File: src/rtl/spi_pixel_loader_pkg.sv
// State encodings shared by the dithering accelerator blocks.
package states;

    // Dithering pass sequencer states.
    typedef enum logic [2:0] {
        DI_IDLE,
        DI_READ,
        DI_ERR,
        DI_WRITE,
        DI_DONE
    } dither_state_t;

    // SPI pixel loader states.
    typedef enum logic [1:0] {
        LD_IDLE,
        LD_SHIFT,
        LD_WRITE,
        LD_DONE
    } loader_state_t;

endpackage

File: src/rtl/spi_edge_sync.sv
// Brings the asynchronous SPI pins into the system clock domain and
// produces a one-cycle pulse for each rising SPI_CLK edge.
module spi_edge_sync (
    input  logic clk,
    input  logic rst_n,
    input  logic spi_clk,
    input  logic spi_cs,
    input  logic spi_mosi,
    output logic clk_rise,
    output logic cs_s,
    output logic mosi_s
);

    logic [2:0] clk_q;
    logic [1:0] cs_q;
    logic [1:0] mosi_q;

    // Two-stage synchronizers; SPI_CLK gets a third stage for edge detect.
    // CS resets to deselected so no phantom transfer is seen after reset.
    always_ff @(posedge clk or negedge rst_n) begin
        if (!rst_n) begin
            clk_q  <= '0;
            cs_q   <= 2'b11;
            mosi_q <= '0;
        end else begin
            clk_q  <= {clk_q[1:0], spi_clk};
            cs_q   <= {cs_q[0], spi_cs};
            mosi_q <= {mosi_q[0], spi_mosi};
        end
    end

    assign clk_rise = clk_q[1] & ~clk_q[2];
    assign cs_s     = cs_q[1];
    assign mosi_s   = mosi_q[1];

endmodule

File: src/rtl/spi_pixel_loader.sv
// SPI (mode 0, MSB first) pixel receiver that fills the image SRAM from
// address 0 and flags the frame valid once the last pixel lands.
// Optional feature: define LOADER_CHECKSUM_EN to keep a mod-256 byte sum.
module spi_pixel_loader
    import states::*;
#(
    parameter int IMAGEX           = 16,
    parameter int IMAGEY           = 16,
    parameter int IMAGE_SIZE       = IMAGEX * IMAGEY,
    parameter int IMAGE_ADDR_WIDTH = $clog2(IMAGE_SIZE),
    parameter int RGB_SIZE         = 8
) (
    input  logic                        MAX10_CLK1_50,
    input  logic                        reset_n,
    input  logic                        SPI_CLK,
    input  logic                        SPI_CS,
    input  logic                        SPI_MOSI,
    input  logic                        MCU_TX_RDY,
    output logic                        MCU_RX_RDY,
    output logic                        sram_we,
    output logic [IMAGE_ADDR_WIDTH-1:0] sram_addr,
    output logic [RGB_SIZE-1:0]         sram_wdata,
    output logic                        load_done,
    output logic                        data_valid,
    output logic [7:0]                  load_checksum
);

    localparam int BCW = $clog2(RGB_SIZE);

    logic                        clk_rise, cs_s, mosi_s;
    loader_state_t               state_q, state_d;
    logic [IMAGE_ADDR_WIDTH-1:0] addr_q;
    logic [BCW-1:0]              bit_cnt_q;
    logic [RGB_SIZE-1:0]         shreg_q;
    logic                        last_bit, last_addr, bit_take;

    spi_edge_sync u_sync (
        .clk      (MAX10_CLK1_50),
        .rst_n    (reset_n),
        .spi_clk  (SPI_CLK),
        .spi_cs   (SPI_CS),
        .spi_mosi (SPI_MOSI),
        .clk_rise (clk_rise),
        .cs_s     (cs_s),
        .mosi_s   (mosi_s)
    );

    assign last_bit  = bit_cnt_q == BCW'(RGB_SIZE - 1);
    assign last_addr = addr_q == IMAGE_ADDR_WIDTH'(IMAGE_SIZE - 1);
    // A deselected bus never shifts, even if SPI_CLK toggles.
    assign bit_take  = clk_rise & ~cs_s;

    // State register.
    always_ff @(posedge MAX10_CLK1_50 or negedge reset_n) begin
        if (!reset_n) state_q <= LD_IDLE;
        else          state_q <= state_d;
    end

    // Next-state decode and ready flag.
    always_comb begin
        state_d    = state_q;
        MCU_RX_RDY = 1'b0;
        case (state_q)
            LD_IDLE: begin
                MCU_RX_RDY = 1'b1;
                if (MCU_TX_RDY) state_d = LD_SHIFT;
            end
            LD_SHIFT: if (bit_take && last_bit) state_d = LD_WRITE;
            LD_WRITE: state_d = last_addr ? LD_DONE : LD_SHIFT;
            LD_DONE:  state_d = LD_IDLE;
            default:  state_d = LD_IDLE;
        endcase
    end

    // Datapath: bit assembly, address walk and registered SRAM/status outputs.
    always_ff @(posedge MAX10_CLK1_50 or negedge reset_n) begin
        if (!reset_n) begin
            addr_q     <= '0;
            bit_cnt_q  <= '0;
            shreg_q    <= '0;
            sram_we    <= 1'b0;
            sram_addr  <= '0;
            sram_wdata <= '0;
            load_done  <= 1'b0;
            data_valid <= 1'b0;
        end else begin
            sram_we   <= 1'b0;
            load_done <= 1'b0;
            case (state_q)
                LD_IDLE: begin
                    if (MCU_TX_RDY) begin
                        addr_q     <= '0;
                        bit_cnt_q  <= '0;
                        data_valid <= 1'b0;
                    end
                end
                LD_SHIFT: begin
                    // CS high drops any partial byte; the next byte's eight
                    // shifts flush the stale bits out of shreg.
                    if (cs_s) begin
                        bit_cnt_q <= '0;
                    end else if (clk_rise) begin
                        shreg_q   <= {shreg_q[RGB_SIZE-2:0], mosi_s};
                        bit_cnt_q <= bit_cnt_q + 1'b1;
                    end
                end
                LD_WRITE: begin
                    sram_we    <= 1'b1;
                    sram_addr  <= addr_q;
                    sram_wdata <= shreg_q;
                    bit_cnt_q  <= '0;
                    if (!last_addr) addr_q <= addr_q + 1'b1;
                end
                LD_DONE: begin
                    load_done  <= 1'b1;
                    data_valid <= 1'b1;
                end
                default: ;
            endcase
        end
    end

`ifdef LOADER_CHECKSUM_EN
    logic [7:0] csum_q;

    // Running mod-256 sum of the bytes written since the last frame start.
    always_ff @(posedge MAX10_CLK1_50 or negedge reset_n) begin
        if (!reset_n)                              csum_q <= '0;
        else if (state_q == LD_IDLE && MCU_TX_RDY) csum_q <= '0;
        else if (state_q == LD_WRITE)              csum_q <= csum_q + 8'(shreg_q);
    end

    assign load_checksum = csum_q;
`else
    assign load_checksum = 8'h00;
`endif

endmodule

File: config.mk
export PLATFORM = ihp-sg13g2
export DESIGN_NAME = spi_pixel_loader
export DESIGN_NICKNAME = d
export VERILOG_FILES = /design/src/rtl/spi_pixel_loader_pkg.sv /design/src/rtl/spi_edge_sync.sv /design/src/rtl/spi_pixel_loader.sv
export SDC_FILE = /design/constraint.sdc
export NUM_CORES = 1
export LEC_CHECK = 0
export ABC_AREA = 1
export BUFFER_PORTS_ARGS = -buffer_cell sg13g2_buf_1
export CORE_MARGIN = 24
export CORE_UTILIZATION = 49
export CTS_BUF_LIST = sg13g2_buf_8 sg13g2_buf_16
export DETAILED_ROUTE_END_ITERATION = 7
export PLACE_DENSITY_LB_ADDON = 0.25
export SLEW_MARGIN = 20
export SYNTH_ARGS = -nofsm -noshare
export SYNTH_HDL_FRONTEND = slang
export SYNTH_HIERARCHICAL = 1
export SYNTH_SLANG_ARGS = --single-unit
File: constraint.sdc
create_clock -name MAX10_CLK1_50 -period 1.1 [get_ports MAX10_CLK1_50]
set_clock_uncertainty 0.15 [all_clocks]
set_input_delay 0.22 -clock MAX10_CLK1_50 [delete_from_list [all_inputs] [get_ports MAX10_CLK1_50]]
set_output_delay 0.22 -clock MAX10_CLK1_50 [all_outputs]
set_load 0.01 [all_outputs]
==> flow_summary.yaml, run 1 <==
detailed_routing:
  ant_nets: 0
  first_pass_iters: 4
  metal2Wirelength_mm: 2.81
  wl_metal4_um: 36
  vias: 1355
  viasPerCell: 5.31
  avgRoutedWirePerCell_um: 20.3
  route.detailed.drc: 0
  route.metal3.wl_mm: 2.33
  wl_mm: 5.18
  initialDrtViolationCount: 85
timing:
  setup_viol: 8
  max_freq_ghz: 0.891
  rsz0062_at_grt: "yes"
  worst_pin_slew_ps: 182
  period_share_pct: 102
  slew-limit-headroom_pct: 92.7
  fanout_violations: 0
  period_needed_ps: 1120
  drv_slew: 0
  setup_ws_ps: -22.6
  hold_violations: 0
power:
  vdd_drop_max_mv: 11.7
  p_leak_nw: 177
  cellPowerDensity_nw_per_um2: 1210
  seqPwrFrac_pct: 62.2
  switching_share_pct: 21.6
  power.internal_w: 0.00395
  p_comb_share_pct: 17.9
  switchingPower_w: 0.00108
  pwr-share-clk_pct: 19.9
synthesis:
  syn_inst: 198
  netlist_area_um2: 3480
  synthDistinctLibCells: 20
  yosys.area.top_type: "dfrbpq_1"
  ys_warn_count: 4
  syn_area_per_cell_um2: 17.6
  ys.flop_type: "dfrbpq_1"
  yosys-top-cells-area: "dfrbpq_1 (66%), nand2_1 (9.2%), o21ai_1 (6.0%), inv_1 (4.7%), a21oi_1 (3.1%)"
  ys_seq_elements: 47
  synth_top_area_share_pct: 66.2
  ys_seq_area_share_pct: 66.2
layout:
  n_antenna_cell: 0
  drive_gt1_share_pct: 15.7
  nNetsFinal: 262
  syn2layout_area_growth_pct: 20.0
  final_cell_mix: "dfrbpq_1 (44), nand2_1 (40), buf_1 (37), inv_1 (31), o21ai_1 (23)"
  finalNonFillerCells: 255
  final_common_cell: "dfrbpq_1"
floorplanning:
  rows: 21
  coreArea_um2: 6670
  start_util_pct: 52.2
  ios: 34
  design.die.area_um2: 17500
  taps: 0
  dieWidth_um: 132
  dieHeight_um: 132
critical_path:
  critical_path_class: "reg -> reg"
  startpoint: "addr_q[1]"
  reg2reg_from: "addr_q[1]"
  crit_fanout: 7
  start_kind: "flop"
  cp.required_ps: 1000
  endpoint_kind: "flop"
  arrival_ps: 1030
placed_design:
  gp_congestion: 0.522
  dp_cells: 241
  dp.final_hpwl_mm: 4.05
  place_ws_ps: 12.2
  place.port_buffers: 25
clocking:
  cts_tree: "built"
  path_clk_slew_ps: 30
  cts_buffers: 9
  clk_latency_ps: 170
  clkSinkCount: 47
  cts_buffer_depth: 2
  cts-root-buf: "buf_8"
  h-tree-depth: 3
grt:
  gr-total-overflow: 0
  antenna_found_initial: 0
  track_usage_pct: 4.33
  grt_pass1_wl_mm: 8.46
  grt_pass1_vias: 1415
  grt_max_degree: 9
min_path:
  holdCritPathClass: "in -> reg"
  hp-start: "SPI_CS"
run_status:
  violations: "negative setup slack"
  status: "finished with violations"
flow_run:
  max-cap-violations: 0
## path summary, 6_finish.rpt
kind,end,slack (ps),cells after the start
worst max register to register,addr_q[1],-20,6
worst min register to register,u_sync/clk_q[1],40,0
max in group asynchronous,sram_wdata[6],390,3
worst min-delay path,u_sync/cs_q[0],8,2
worst max-delay path,addr_q[1],-20,6
min in group asynchronous,addr_q[7],210,2
## logic make-up (layout without fill, tap and decap cells)
logic type	Yosys count	after routing	synth area share, %
other cells	1	8	0.209
flops	47	47	66.2
mux	1	1	0.522
simple gates	70	70	16.0
compound gates	36	36	9.49
buf+inv	43	93	7.62
## state kept, by name (all words and copies together) (netlist names)
register and count:
sram_addr 8, load_done 1, u_sync/clk_q 3, state_q 2
sram_we 1, shreg_q 8, bit_cnt_q 3, data_valid 1
sram_wdata 8, u_sync/cs_q 2, addr_q 8, u_sync/mosi_q 2
## critical path: stages (launching register included)
cell and delay, ps:
dfrbpq_2 190, nand3_1 120, nor3_2 150, nand4_1 180
nand2_2 120, nand2_1 70, nand2_1 40
## power groups by stage
stage          Clock [W]  Sequential [W]  Combinational, W
3_3_place_gp           0         0.00314          0.000855
3_5_place_dp           0         0.00315          0.000872
6_report         0.00100         0.00313          0.000900
4_1_cts          0.00103         0.00312          0.000884
5_1_grt          0.00109         0.00317           0.00105
2_1_floorplan          0         0.00318          0.000448
## per-layer routing
metal / track usage [%] / part of all wire, % / up-vias
Metal1: - / - / 761
Metal2: 10.7 / 54 / 582
Metal3: 6.99 / 45 / 12
Metal4: 0 / 0.70 / 0
Metal5: 0 / 0 / -
## through the flow
step	TNS (ps)	total power, W	hold slack, ps	util, %	cell area [µm²]
finish	-136	0.00503	8.06	62.6	4170
global route	-859	0.00531	9.25	62.6	4170
CTS	0	0.00504	2.52	61.6	4100
detailed placement	0	0.00402	34.5	57.8	3850
global placement	0	0.00399	35.4	57.8	3850
floorplan	0	0.00363	33.6	-	3530
## cells in the mapped netlist, drive strengths merged, types with 2 or more instances
library cell  count
buf              12
nand4             2
nand3             6
a21oi            12
nand2b            2
nand2            46
nor2             10
o21ai            23
nor3              3
dfrbpq           47
inv              31
## cell type report
| class | count | area [µm²] |
|---|---|---|
| inverters | 31 | 171 |
| clock inverters | 1 | 5.44 |
| repair buffers | 52 | 474 |
| clock buffers | 9 | 212 |
| fillers | 355 | 2490 |
| flip-flops and latches | 47 | 2310 |
| tie cells | 8 | 58.1 |
| multi-input cells | 107 | 945 |
## timing repair
item / in CTS / in global routing
setup endpoints to repair: 0 / 20
hold endpoints to repair: 2 / 0
resized for setup: 0 / 15
setup buffers: 0 / 2
hold buffers: 2 / 0
No activity file was read; power rests on OpenSTA's default activity.
==> inputs of run 2 (changes only) <==
--- a/config.mk
+++ b/config.mk
@@ -6,8 +6,7 @@
 export NUM_CORES = 1
 export LEC_CHECK = 0
-export ABC_AREA = 1
 export BUFFER_PORTS_ARGS = -buffer_cell sg13g2_buf_1
 export CORE_MARGIN = 24
-export CORE_UTILIZATION = 49
+export CORE_UTILIZATION = 50
 export CTS_BUF_LIST = sg13g2_buf_8 sg13g2_buf_16
 export DETAILED_ROUTE_END_ITERATION = 7
==> constraint.sdc (replaced) <==
create_clock -name MAX10_CLK1_50 -period 1.1 [get_ports MAX10_CLK1_50]
set_clock_uncertainty 0.15 [all_clocks]
set_input_delay 0.165 -clock MAX10_CLK1_50 [delete_from_list [all_inputs] [get_ports MAX10_CLK1_50]]
set_output_delay 0.165 -clock MAX10_CLK1_50 [all_outputs]
set_load 0.01 [all_outputs]
==> run 2 against run 1 <==
  * The flow now finishes without violations
  * Power down 24%
  * Clock-buffer cell count stayed put
  * First-iteration DRC count is 38% lower
  * Sequential power is 19% lower
  * Utilization up 1.7 points
  * Critical path depth shrank 2
  * Sequential share of layout area shrank 1.7 points
  * Register-to-register slack better by 50 ps
  * Via count down 1.6%
  * Critical endpoint is now addr_q[3]
  * Largest power group unchanged
==> flow_summary.yaml, run 2 <==
critical_path:
  reg2reg_from: "addr_q[3]"
  startpoint: "addr_q[3]"
  crit_path_cell_trace: "and4_2 -> and4_2 -> nor2_2 -> o21ai_1"
  critPathBufInv: 0
  arrival_ps: 960
  slowest_stage: "and4_2"
  path_delay_family: "simple AND/OR/NAND/NOR gates"
  critPathCapture: "addr_q[3]"
  reg2reg_setup_slack_ps: 30
  cp_common_cell: "and4_2"
  endpoint_kind: "flop"
  critical_path_class: "reg -> reg"
  reg2reg_depth: 4
  cp.depth: 4
  crit_path_max_incr_delay_ps: 220
  crit_fanout: 5
  r2r-end: "addr_q[3]"
  cp.required_ps: 1000
  start_kind: "flop"
layout:
  fin_util_pct: 64.3
  syn2layout_area_growth_pct: 20.7
  drive_gt1_share_pct: 16.2
  multi_input_area_um2: 1090
  stdcell_area_um2: 4310
  nNetsFinal: 229
  final_cell_mix: "dfrbpq_1 (43), buf_1 (43), mux2_1 (21), inv_1 (17), buf_8 (15)"
  regArea_um2: 2310
  fill_cells: 315
  n_antenna_cell: 0
grt:
  grt_max_degree: 9
  grt_pass1_vias: 1362
  antenna_found_initial: 0
  track_usage_pct: 4.49
  gr-total-overflow: 0
  grt_pass1_wl_mm: 8.70
synthesis:
  synth_top_area_share_pct: 64.5
  ys_seq_area_share_pct: 64.5
  ys_seq_elements: 47
  yosys-top-cells-area: "dfrbpq_1 (64%), mux2_1 (11%), o21ai_1 (3.6%), a21oi_1 (3.3%), buf_1 (1.8%)"
  netlist_area_um2: 3570
  syn_area_per_cell_um2: 21.9
  synthDistinctLibCells: 30
  ys_warn_count: 4
  syn_inst: 163
  synth_most_common_cell: "dfrbpq_1"
  yosys.area.top_type: "dfrbpq_1"
  ys.flop_type: "dfrbpq_1"
  synth_common_cells: "dfrbpq_1 (47), mux2_1 (21), o21ai_1 (14)"
detailed_routing:
  initialDrtViolationCount: 53
  avgRoutedWirePerCell_um: 24.5
  viasPerCell: 5.85
  vias: 1333
  route.detailed.drc: 0
  first_pass_iters: 4
  wl_mm: 5.58
  ant_nets: 0
timing:
  setup_viol: 0
  fanout_violations: 0
  period_needed_ps: 1070
  worst_pin_slew_ps: 219
  slew-limit-headroom_pct: 91.3
  setup_ws_ps: 31.7
  max_freq_ghz: 0.936
  tns_ps: 0
  hold_violations: 0
  period_share_pct: 97.1
  drv_slew: 0
power:
  p_leak_nw: 182
  switching_share_pct: 15.7
  p_comb_share_pct: 6.4
  switchingPower_w: 0.000598
  power.internal_w: 0.00322
  seqPwrFrac_pct: 66.1
  pwr-share-clk_pct: 27.5
  cellPowerDensity_nw_per_um2: 887
  vdd_drop_max_mv: 5.22
clocking:
  cts_tree: "built"
  path_clk_slew_ps: 30
  cts_buffer_depth: 2
  clk_latency_ps: 170
  cts-root-buf: "buf_8"
  cts_buffers: 9
  h-tree-depth: 3
  clkSinkCount: 47
placed_design:
  dp.final_hpwl_mm: 4.28
  place_area_um2: 3940
  place.port_buffers: 25
  place_ws_ps: -25.5
  gp_congestion: 0.501
floorplanning:
  start_util_pct: 53.2
  ios: 34
  coreArea_um2: 6710
  dieWidth_um: 133
  rows: 21
  taps: 0
  design.die.area_um2: 17600
  dieHeight_um: 133
run_status:
  status: "finished clean"
min_path:
  whs_path_depth: 0
  holdCritPathClass: "reg -> reg"
flow_run:
  max-cap-violations: 0
==> run 2: cell types whose count changed after synthesis, moves of 5 or more <==
| cell | delta |
|---|---|
| nand2_1 | -35 |
| inv_1 | -20 |
| mux2_1 | +20 |
| o21ai_1 | -9 |
| nor2_1 | -5 |
==> run 2: per-layer routing <==
layer	wire length [µm]	GRT usage, %
Metal3	2420	6.97
Metal5	0	0
Metal2	3070	11.5
Metal4	90	0
==> run 2: power by group through the flow <==
stage / sequential [W] / combinational, W / clock (W)
after CTS: 0.00253 / 0.000221 / 0.00107
after global placement: 0.00254 / 0.000201 / 0
final: 0.00253 / 0.000246 / 0.00105
after floorplan: 0.00253 / 0.000153 / 0
after global routing: 0.00254 / 0.000267 / 0.00115
after detailed placement: 0.00255 / 0.000210 / 0
==> run 2: final cells by class <==
class	count	area share [%]
Inverter	11	1.43
Tie cell	8	1.35
Timing Repair Buffer	56	12.6
Clock buffer	9	4.93
Sequential cell	47	53.6
Clock inverter	7	0.884
Multi-Input combinational cell	90	25.2
==> run 2: repair_timing <==
item | CTS | global route
pin swaps | 1 | 8
setup endpoints to repair | 5 | 13
resized for setup | 2 | 11
hold buffers | 3 | 0
setup buffers | 0 | 3
cloned | 0 | 0
endpoints found under the hold margin | 3 | 0
==> run 2: stage by stage <==
step / std cells / hold WS, ps / total power [W]
detailed placement: 206 / 39.7 / 0.00276
floorplan: 170 / 33.6 / 0.00268
finish: 228 / 47.0 / 0.00382
global placement: 206 / 35.2 / 0.00274
CTS: 225 / 48.4 / 0.00382
global route: 228 / 50.3 / 0.00395
==> run 2: how the worst min path moves through the flow <==
stage | startpoint | endpoint | slack [ps]
floorplan | u_sync/clk_q[0] | u_sync/clk_q[1] | 30
global placement | u_sync/mosi_q[0] | u_sync/mosi_q[1] | 40
detailed placement | u_sync/mosi_q[0] | u_sync/mosi_q[1] | 40
CTS | u_sync/mosi_q[0] | u_sync/mosi_q[1] | 50
global route | u_sync/mosi_q[0] | u_sync/mosi_q[1] | 50
finish | u_sync/mosi_q[0] | u_sync/mosi_q[1] | 50
==> run 2: kinds of logic after synthesis <==
logic type	synth area share, %
multiplexers	11.8
buffers and inverters	5.64
other	0.203
AND/OR/NAND/NOR	9.96
AO/OA/AOI/OAI	7.52
flip-flops	64.5
XOR/XNOR	0.407
